`config.mk`:
```
export PLATFORM = ihp-sg13g2
export DESIGN_NAME = segment_scanner
export DESIGN_NICKNAME = d
export VERILOG_FILES = /design/src/rtl/segment_scanner.sv
export SDC_FILE = /design/constraint.sdc
export NUM_CORES = 1
export LEC_CHECK = 0
export BUFFER_PORTS_ARGS = -buffer_cell sg13g2_buf_2
export CORE_ASPECT_RATIO = 0.75
export CORE_MARGIN = 20
export CORE_UTILIZATION = 35
export DETAILED_ROUTE_END_ITERATION = 10
export SLEW_MARGIN = 20
export SYNTH_ARGS = -nofsm -noshare
export SYNTH_HDL_FRONTEND = slang
export SYNTH_SLANG_ARGS = --single-unit
export TNS_END_PERCENT = 10
```
`constraint.sdc`:
```
create_clock -name clk_i -period 1.2 [get_ports clk_i]
set_clock_uncertainty 0.15 [all_clocks]
set_input_delay 0.06 -clock clk_i [delete_from_list [all_inputs] [get_ports clk_i]]
set_output_delay 0.06 -clock clk_i [all_outputs]
set_load 0.05 [all_outputs]
```
`src/rtl/segment_scanner.sv`:
```
// Time-multiplexed common-anode 7-segment scanner with per-frame snapshot and inter-digit blanking.
// Optional PWM dimming is enabled by defining SEGMENT_SCANNER_DIM_EN (adds brightness_i).
module segment_scanner #(
  parameter int unsigned NumDigits   = 8,
  parameter int unsigned DigitCycles = 100000,
  parameter int unsigned BlankCycles = 16
) (
  input  logic                   clk_i,
  input  logic                   rst_ni,
  input  logic [8*NumDigits-1:0] display_segments_i,
`ifdef SEGMENT_SCANNER_DIM_EN
  input  logic [3:0]             brightness_i,
`endif
  output logic [NumDigits-1:0]   anodes_o,
  output logic [7:0]             segments_o,
  output logic                   frame_o
);

  localparam int unsigned PhaseW = (DigitCycles > 1) ? $clog2(DigitCycles) : 1;
  localparam int unsigned DigitW = (NumDigits > 1) ? $clog2(NumDigits) : 1;
  localparam logic [PhaseW-1:0] PhaseLast = PhaseW'(DigitCycles - 1);
  localparam logic [DigitW-1:0] DigitLast = DigitW'(NumDigits - 1);
  localparam logic [PhaseW-1:0] BlankEnd  = PhaseW'(BlankCycles);

  logic [PhaseW-1:0]         phase_q;
  logic [DigitW-1:0]         digit_q;
  logic [NumDigits-1:0][7:0] snap_q;
  logic                      frame_start;
  logic                      lit;
  logic [NumDigits-1:0]      anodes_d;
  logic [7:0]                segments_d;

  assign frame_start = (phase_q == '0) && (digit_q == '0);

  // Free-running slot phase and digit index
  always_ff @(posedge clk_i or negedge rst_ni) begin
    if (!rst_ni) begin
      phase_q <= '0;
      digit_q <= '0;
    end else if (phase_q == PhaseLast) begin
      phase_q <= '0;
      digit_q <= (digit_q == DigitLast) ? '0 : digit_q + DigitW'(1);
    end else begin
      phase_q <= phase_q + PhaseW'(1);
    end
  end

  always_ff @(posedge clk_i or negedge rst_ni) begin
    if (!rst_ni) begin
      snap_q <= '0;
    end else if (frame_start) begin
      snap_q <= display_segments_i;
    end
  end

`ifdef SEGMENT_SCANNER_DIM_EN
  logic [3:0] bright_q;
  logic [3:0] pwm;

  always_ff @(posedge clk_i or negedge rst_ni) begin
    if (!rst_ni) begin
      bright_q <= 4'hF;
    end else if (frame_start) begin
      bright_q <= brightness_i;
    end
  end

  // Only meaningful during DRIVE, where phase_q >= BlankCycles
  assign pwm = 4'(phase_q - BlankEnd);
  assign lit = (bright_q == 4'hF) || (pwm < bright_q);
`else
  assign lit = 1'b1;
`endif

  always_comb begin
    anodes_d   = '1;
    segments_d = 8'hFF;
    if ((phase_q >= BlankEnd) && lit) begin
      anodes_d   = ~(NumDigits'(1) << digit_q);
      segments_d = ~snap_q[digit_q];
    end
  end

  always_ff @(posedge clk_i or negedge rst_ni) begin
    if (!rst_ni) begin
      anodes_o   <= '1;
      segments_o <= 8'hFF;
      frame_o    <= 1'b0;
    end else begin
      anodes_o   <= anodes_d;
      segments_o <= segments_d;
      frame_o    <= frame_start;
    end
  end

endmodule

```
==> flow_summary.yaml, run 1 <==
yosys:
  syn-cell-area_sq_um: 8050
  yosysWarnings: 1
  ys_dominant_reg_cell: "dfrbpq_1"
  ys_seq_area_frac: 0.615
  yosysTopAreaCellShare: 0.615
  synth_commonest_cells: "dfrbpq_1 (101), mux2_1 (64), inv_1 (19)"
  synthCells: 314
  synth_top_area_cell: "dfrbpq_1"
  synth_fp_nets: 380
  synth_area_leaders: "dfrbpq_1 (61%), mux2_1 (14%), mux4_1 (7.6%)"
  ys_seq_elements: 101
  post-synth-top-count-cell: "dfrbpq_1"
  synth_cell_types: 24
  syn_area_per_cell_sq_um: 25.6
routing:
  ant_nets: 0
  num_vias: 3074
  metal3WireLength_mm: 6.61
  dr.pass1.iters: 4
  drt-metal2-wl_mm: 8.50
  drc: 0
  route.metal4.wl_um: 61
  drt_iter0_drc: 98
  wire_per_inst_um: 27.1
  wl_mm: 15.2
  viasPerCell: 5.49
  top_layer: "Metal4"
setup_path:
  cp_max_fo: 7
  critPathRequiredTime_ns: 1.23
  worst_ep_arrival_time_ns: 1.43
  start_kind: "flop"
  end_kind: "flop"
  critPathKind: "reg -> reg"
floorplanning:
  start_util: 0.358
  coreArea_sq_um: 22500
  die-area_sq_um: 36800
  die_w_um: 215
  io_pins: 83
  die_h_um: 171
  rows: 34
  tap_cells: 0
finish:
  final_nets: 617
  seq_area_sq_um: 4960
  area_growth_pct: 43.6
  antenna_cells: 0
  fin_cells: 560
  fin_util: 0.515
  drive_above_1_share: 0.268
  multi_input_area_sq_um: 2810
  fillers: 1160
timing:
  setup_slack_ns: -0.192
  min_period_over_period: 1.16
  hold_viol_final: 0
  drv_fanout: 1
  period_needed_ns: 1.39
  slew_violations: 0
  slew_headroom: 0.910
  worst_slew_pin_slew_ns: 0.225
  whs_ns: 0.117
  setup_violations: 73
  rsz0062_at_grt: "true"
  max_clock_freq_mhz: 718
placed_design:
  dp_hpwl_mm: 11.3
  place_ws_ns: -0.222
  placedCellCount: 461
  port_buffers: 82
  gp_congestion: 0.535
clock_tree:
  clk_path_buf_depth: 2
  clock-sinks: 101
  cts.reportedPaths.clkPinSlew_ns: 0.03
  cts-buffers-inserted: 17
  cts_tree: "done"
  cts_root_buf: "buf_8"
  htreeDepth: 4
  clk_latency_ns: 0.30
power:
  vdd_drop_max_uv: 12400
  total_leakage_power_nw: 796
  p_total_mw: 8.02
  power_density_nw_per_um2: 694
global_routing:
  grt_max_degree: 17
  gr-total-overflow: 0
  grt_pass1_wl_mm: 23.5
  grtUsageTotal: 0.0579
  grt_pass1_vias: 3497
  antenna_found_initial: 0
worst_hold_path:
  hold_class: "reg -> reg"
run:
  cap_violations: 0
run_status:
  failed_checks: "max-fanout violations, negative setup slack"
  status: "complete, but fails checks"
==> registers in the layout, indices dropped and copies added (netlist names) <==
name,flops
anodes_o,8
digit_q,3
segments_o,8
phase_q,17
snap_q,64
frame_o,1
==> critical path, stage by stage (launching register included) <==
cell,delay [ns]
dfrbpq_2,0.18
nor4_2,0.16
and4_1,0.21
and3_2,0.20
buf_8,0.12
buf_2,0.09
mux2_1,0.15
==> what timing repair did <==
item | CTS | global route
cloned | 0 | 0
endpoints found under the hold margin | 70 | 0
setup buffers | 6 | 0
pin swaps | 3 | 7
setup endpoints to repair | 81 | 93
resized for setup | 19 | 11
hold buffers | 65 | 0
==> final timing paths <==
check / start / endpoint / depth (start not counted) / slack (ns)
max reg2reg: phase_q[16]$_DFF_PN0_ / snap_q[54]$_DFFE_PN0P_ / 6 / -0.19
min reg2reg: phase_q[0]$_DFF_PN0_ / phase_q[0]$_DFF_PN0_ / 1 / 0.12
max: phase_q[16]$_DFF_PN0_ / snap_q[54]$_DFFE_PN0P_ / 6 / -0.19
min: phase_q[0]$_DFF_PN0_ / phase_q[0]$_DFF_PN0_ / 1 / 0.12
min in group asynchronous: rst_ni / snap_q[58]$_DFFE_PN0P_ / 2 / 0.22
max in group asynchronous: rst_ni / snap_q[11]$_DFFE_PN0P_ / 4 / 0.29
==> area by class of cell <==
cell class,count,area share
clock buffer,17,0.0649
clock inverter,11,0.00518
inverter,19,0.00895
multi-input combinational,179,0.243
sequential,101,0.429
timing repair buffer,233,0.249
==> metrics by stage <==
step,cell area (sq um),setup TNS (ns)
after global routing,11600,-17.48
after floorplan,8190,-2.78
after global placement,9390,-9.69
after detailed placement,9390,-11.77
final,11600,-11.67
after CTS,11500,-13.87
==> placed cells by master, fill, tap and decap left out, types with 5 or more instances in the layout <==
master         count
nand2b_1           9
dlygate4sd3_1     65
mux2_1            64
buf_4              5
xnor2_1           14
nor3_1             8
inv_1             30
buf_8             10
nor2_1            14
buf_1             48
nand4_1            6
buf_2            100
dfrbpq_1          96
buf_16            22
nand2_1           15
a21oi_1            8
nand3_1            5
dfrbpq_2           5
mux4_1            16
==> power breakdown <==
group / internal [mW] / switching [mW]
Sequential: 4.57 / 0.0393
Combinational: 0.261 / 0.137
Clock: 2.02 / 0.986
Total: 6.86 / 1.16
==> per-layer routing <==
layer,GRT usage,up-vias
Metal1,-,1691
Metal2,0.143,1362
Metal3,0.0935,21
Metal4,0.000734,0
Metal5,0,-
==> cells by family (layout without fill, tap and decap cells) <==
logic type | after synthesis | after routing | synth area share
AND/OR/NAND/NOR | 73 | 73 | 0.0850
XOR/XNOR | 17 | 17 | 0.0307
buffers and inverters | 34 | 280 | 0.0392
flip-flops | 101 | 101 | 0.615
multiplexers | 80 | 80 | 0.220
AO/OA/AOI/OAI | 9 | 9 | 0.0101
No activity file was read; power rests on OpenSTA's default activity.
==> run 2, diff against run 1 <==
--- a/config.mk
+++ b/config.mk
@@ -12,2 +12,3 @@
 export DETAILED_ROUTE_END_ITERATION = 10
+export PLACE_DENSITY = 0.6
 export SLEW_MARGIN = 20
==> constraint.sdc (replaced) <==
create_clock -name clk_i -period 1.2 [get_ports clk_i]
set_clock_uncertainty 0.15 [all_clocks]
set_input_delay 0.12 -clock clk_i [delete_from_list [all_inputs] [get_ports clk_i]]
set_output_delay 0.12 -clock clk_i [all_outputs]
set_load 0.05 [all_outputs]
==> flow_summary.yaml, run 2 (synthesized netlist as in run 1, its figures left out) <==
run_status:
  status: "complete, but fails checks"
  failed_checks: "max-fanout violations, negative setup slack"
timing:
  hold_viol_final: 0
  fin_tns_setup_ns: -8.18
  max_clock_freq_mhz: 732
  worst_slew_pin_slew_ns: 0.189
  setup_slack_ns: -0.166
  whs_ns: 0.160
  drv_fanout: 1
  min_period_over_period: 1.14
  slew_violations: 0
  period_needed_ns: 1.37
  rsz0062_at_grt: "true"
  slew_headroom: 0.925
  setup_violations: 73
floorplanning:
  die_w_um: 215
  die-area_sq_um: 36800
  start_util: 0.358
  rows: 34
  tap_cells: 0
  die_h_um: 171
  io_pins: 83
  coreArea_sq_um: 22500
worst_hold_path:
  hold_end: "phase_q[3]$_DFF_PN0_"
  hold_class: "reg -> reg"
  hp-start: "phase_q[3]$_DFF_PN0_"
  worstHoldPathCells: 1
finish:
  largest_register: "snap_q"
  layout_commonest_cell: "buf_2"
  top_regs: "snap_q x64, phase_q x17"
  final_nets: 619
  fin_util: 0.518
  area_growth_pct: 44.6
  antenna_cells: 0
  drive_above_1_share: 0.279
  mostFrequentLayoutCells: "buf_2 (101), dfrbpq_1 (93), dlygate4sd3_1 (65), mux2_1 (64), buf_1 (50)"
  final_area_sq_um: 11600
  largest_reg_flops: 64
  fillers: 1177
placed_design:
  gp_congestion: 0.533
  port_buffers: 82
  dp_hpwl_mm: 11.7
  post_dp_cell_area_sq_um: 9440
global_routing:
  grtUsageTotal: 0.0577
  grt_pass1_vias: 3595
  antenna_found_initial: 0
  grt_pass1_wl_mm: 23.7
  gr-total-overflow: 0
  grt_max_degree: 17
setup_path:
  critPathKind: "reg -> reg"
  worstSetupStartpoint: "phase_q[5]$_DFF_PN0_"
  end_kind: "flop"
  path_delay_family: "simple AND/OR/NAND/NOR gates"
  start_kind: "flop"
  reg2reg_depth: 7
  reg2reg_from: "phase_q[5]$_DFF_PN0_"
  path_cells: "nor4_2, and4_1, and3_2, buf_2, buf_8, buf_16, mux2_1"
  critPathRequiredTime_ns: 1.23
  worstReg2RegEnd: "snap_q[57]$_DFFE_PN0P_"
  crit_slowest_cell: "and4_1"
  worst_ep_arrival_time_ns: 1.39
  crit_buf_inv: 3
  cp_max_fo: 7
  cpPeakStageDelay_ns: 0.19
  r2r_setup_slack_ns: -0.17
clock_tree:
  clk_latency_ns: 0.30
  cts_tree: "done"
  clk_path_buf_depth: 2
  htreeDepth: 4
  cts_root_buf: "buf_8"
  cts.reportedPaths.clkPinSlew_ns: 0.03
  cts-buffers-inserted: 17
  clock-sinks: 101
routing:
  ant_nets: 0
  viasPerCell: 5.41
  drt_iter0_drc: 107
  wire_per_inst_um: 26.9
  drc: 0
  wl_mm: 15.2
  num_vias: 3061
  dr.pass1.iters: 4
run:
  cap_violations: 0
power:
  vdd_drop_max_uv: 10600
  total_leakage_power_nw: 790
  p_total_mw: 8.07
  power_density_nw_per_um2: 694
-- run 2: area by class of cell --
class	instances	area, sq um	share of cell area
Sequential cell	101	4960	0.427
Multi-Input combinational cell	179	2820	0.243
Clock buffer	21	778	0.0669
Inverter	19	103	0.00889
Timing Repair Buffer	235	2900	0.250
Clock inverter	11	59.9	0.00515
-- run 2: timing repair --
action,CTS,global route
pin swaps,7,2
hold buffers,65,0
setup buffers,6,1
hold endpoints to repair,69,0
gates resized for setup,31,3
endpoints found under the setup margin,91,89
-- run 2: how the worst max path moves through the flow --
stage                              to  slack [ns]  cells past startpoint
6_report       snap_q[57]$_DFFE_PN0P_       -0.17                      7
5_1_grt        snap_q[46]$_DFFE_PN0P_       -0.22                      7
4_1_cts        snap_q[41]$_DFFE_PN0P_       -0.19                      7
3_5_place_dp    snap_q[8]$_DFFE_PN0P_       -0.41                      7
3_3_place_gp   snap_q[26]$_DFFE_PN0P_       -0.19                      6
2_1_floorplan  snap_q[24]$_DFFE_PN0P_       -0.05                      5
-- run 2: worst reg2reg max path, stage by stage, from the launching register on --
cell,delay [ns]
dfrbpq_2,0.18
nor4_2,0.15
and4_1,0.19
and3_2,0.16
buf_2,0.09
buf_8,0.09
buf_16,0.08
mux2_1,0.15
-- run 2: per-stage QoR --
stage / setup slack [ns] / cells
after floorplan: -0.0493 / 314
after global placement: -0.186 / 460
after detailed placement: -0.410 / 462
after CTS: -0.193 / 565
after global routing: -0.225 / 566
final: -0.166 / 566
-- run 2: metal layers --
metal   vias to the layer above  wire length, um  GRT usage
Metal5                        -                0          0
Metal4                        0               86          0
Metal3                       15             6880     0.0949
Metal2                     1351             8260      0.141
Metal1                     1695                -          -
-- run 2: where the power goes --
group	internal, mW	switching, mW
Sequential	4.57	0.0385
Clock	2.06	0.997
Combinational	0.264	0.137
Total	6.90	1.17
==> run 3, diff against run 2 <==
- REMOVE_ABC_BUFFERS: not set -> 1
==> flow_summary.yaml, run 3 (synthesized netlist as in run 1, its figures left out) <==
placed_design:
  place_ws_ns: -0.226
  port_buffers: 82
  gp_congestion: 0.537
  dp_hpwl_mm: 11.3
  placedCellCount: 458
floorplanning:
  io_pins: 83
  rows: 34
  die_h_um: 171
  die-area_sq_um: 36800
  coreArea_sq_um: 22500
  start_util: 0.358
  die_w_um: 215
  tap_cells: 0
routing:
  drt_iter0_drc: 99
  wire_per_inst_um: 26.8
  dr.pass1.iters: 4
  ant_nets: 0
  drt-metal2-wl_mm: 7.68
  num_vias: 3067
  wl_mm: 14.9
  drc: 0
  viasPerCell: 5.53
  route.metal4.wl_um: 51
  metal3WireLength_mm: 7.16
power:
  power_density_nw_per_um2: 701
  internal_power_mw: 6.86
  power.switching_mw: 1.16
  p_total_mw: 8.02
  total_leakage_power_nw: 799
  clkPwrFrac: 0.375
  combPwrFrac: 0.050
  switching_share: 0.144
  vdd_drop_max_uv: 12100
  p_seq_frac: 0.575
timing:
  period_needed_ns: 1.36
  setup_violations: 69
  slew_headroom: 0.914
  rsz0062_at_grt: "true"
  slew_violations: 0
  drv_fanout: 1
  hold_viol_final: 0
  setup_slack_ns: -0.164
  min_period_over_period: 1.14
  worst_slew_pin_slew_ns: 0.216
  max_clock_freq_mhz: 733
run:
  cap_violations: 0
finish:
  largest_register: "snap_q"
  antenna_cells: 0
  top_regs: "snap_q x64, phase_q x17"
  final_nets: 612
  largest_reg_flops: 64
  area_growth_pct: 42.2
  drive_above_1_share: 0.270
  fin_cells: 555
  layout_commonest_cell: "buf_2"
  mostFrequentLayoutCells: "buf_2 (101), dfrbpq_1 (99), dlygate4sd3_1 (65), mux2_1 (64), buf_1 (40)"
setup_path:
  reg2reg_from: "phase_q[13]$_DFF_PN0_"
  worstSetupStartpoint: "phase_q[13]$_DFF_PN0_"
  critPathRequiredTime_ns: 1.22
  worst_ep_arrival_time_ns: 1.39
  critPathKind: "reg -> reg"
  end_kind: "flop"
  cp_max_fo: 8
  start_kind: "flop"
global_routing:
  grt_pass1_vias: 3474
  grt_max_degree: 17
  grtUsageTotal: 0.0557
  antenna_found_initial: 0
  grt_pass1_wl_mm: 22.9
  gr-total-overflow: 0
clock_tree:
  clk_path_buf_depth: 2
  cts.reportedPaths.clkPinSlew_ns: 0.03
  cts-buffers-inserted: 17
  clk_latency_ns: 0.30
  clock-sinks: 101
  cts_root_buf: "buf_8"
  cts_tree: "done"
  htreeDepth: 4
worst_hold_path:
  hold_class: "reg -> reg"
  hp-start: "phase_q[3]$_DFF_PN0_"
run_status:
  failed_checks: "max-fanout violations, negative setup slack"
  status: "complete, but fails checks"
## run 3: cell type report
class	instances	area [sq um]
Timing Repair Buffer	228	2760
Clock buffer	17	749
Clock inverter	11	59.9
Multi-Input combinational cell	179	2810
Inverter	19	103
Sequential cell	101	4950
Fill cell	1189	11000
## run 3: routing by layer
| layer | up-vias | global-route usage | part of all wire |
|---|---|---|---|
| Metal1 | 1686 | - | - |
| Metal2 | 1362 | 0.127 | 0.52 |
| Metal3 | 19 | 0.0983 | 0.48 |
| Metal4 | 0 | 0 | 0.0034 |
| Metal5 | - | 0 | 0 |
## run 3: critical path: stages, from the launching register on
cell	delay, ns
dfrbpq_2	0.18
nor4_2	0.16
and4_1	0.18
and3_2	0.21
buf_1	0.12
buf_8	0.09
mux2_1	0.16
## run 3: final timing paths
check | end | slack [ns] | cells after the start
min in group asynchronous | snap_q[23]$_DFFE_PN0P_ | 0.29 | 2
setup / recovery | snap_q[12]$_DFFE_PN0P_ | -0.16 | 6
hold / removal | phase_q[3]$_DFF_PN0_ | 0.16 | 1
hold reg to reg | phase_q[3]$_DFF_PN0_ | 0.16 | 1
max in group asynchronous | snap_q[12]$_DFFE_PN0P_ | 0.26 | 4
setup reg to reg | snap_q[12]$_DFFE_PN0P_ | -0.16 | 6
## run 3: through the flow
stage / setup TNS (ns) / cell area (sq um) / util / hold slack (ns)
3_5_place_dp: -12.74 / 9390 / 0.418 / 0.154
5_1_grt: -12.67 / 11400 / 0.509 / 0.173
2_1_floorplan: -41.47 / 7830 / - / 0.0670
3_3_place_gp: -12.80 / 9390 / 0.418 / 0.152
4_1_cts: -9.87 / 11400 / 0.507 / 0.166
6_report: -9.18 / 11400 / 0.509 / 0.159
## run 3: what timing repair did
| action | CTS | global route |
|---|---|---|
| pin swaps | 4 | 1 |
| hold buffers | 65 | 0 |
| setup buffers | 3 | 1 |
| endpoints found under the hold margin | 65 | 0 |
| resized for setup | 14 | 10 |
| setup endpoints to repair | 85 | 93 |
## run 3: power by group through the flow
| stage | Sequential (mW) | Combinational (mW) | Clock [mW] |
|---|---|---|---|
| final | 4.61 | 0.398 | 3.01 |
| after global routing | 4.62 | 0.428 | 3.18 |
| after floorplan | 4.63 | 0.108 | 0 |
| after detailed placement | 4.65 | 0.271 | 0 |
| after CTS | 4.61 | 0.401 | 3.07 |
| after global placement | 4.65 | 0.269 | 0 |
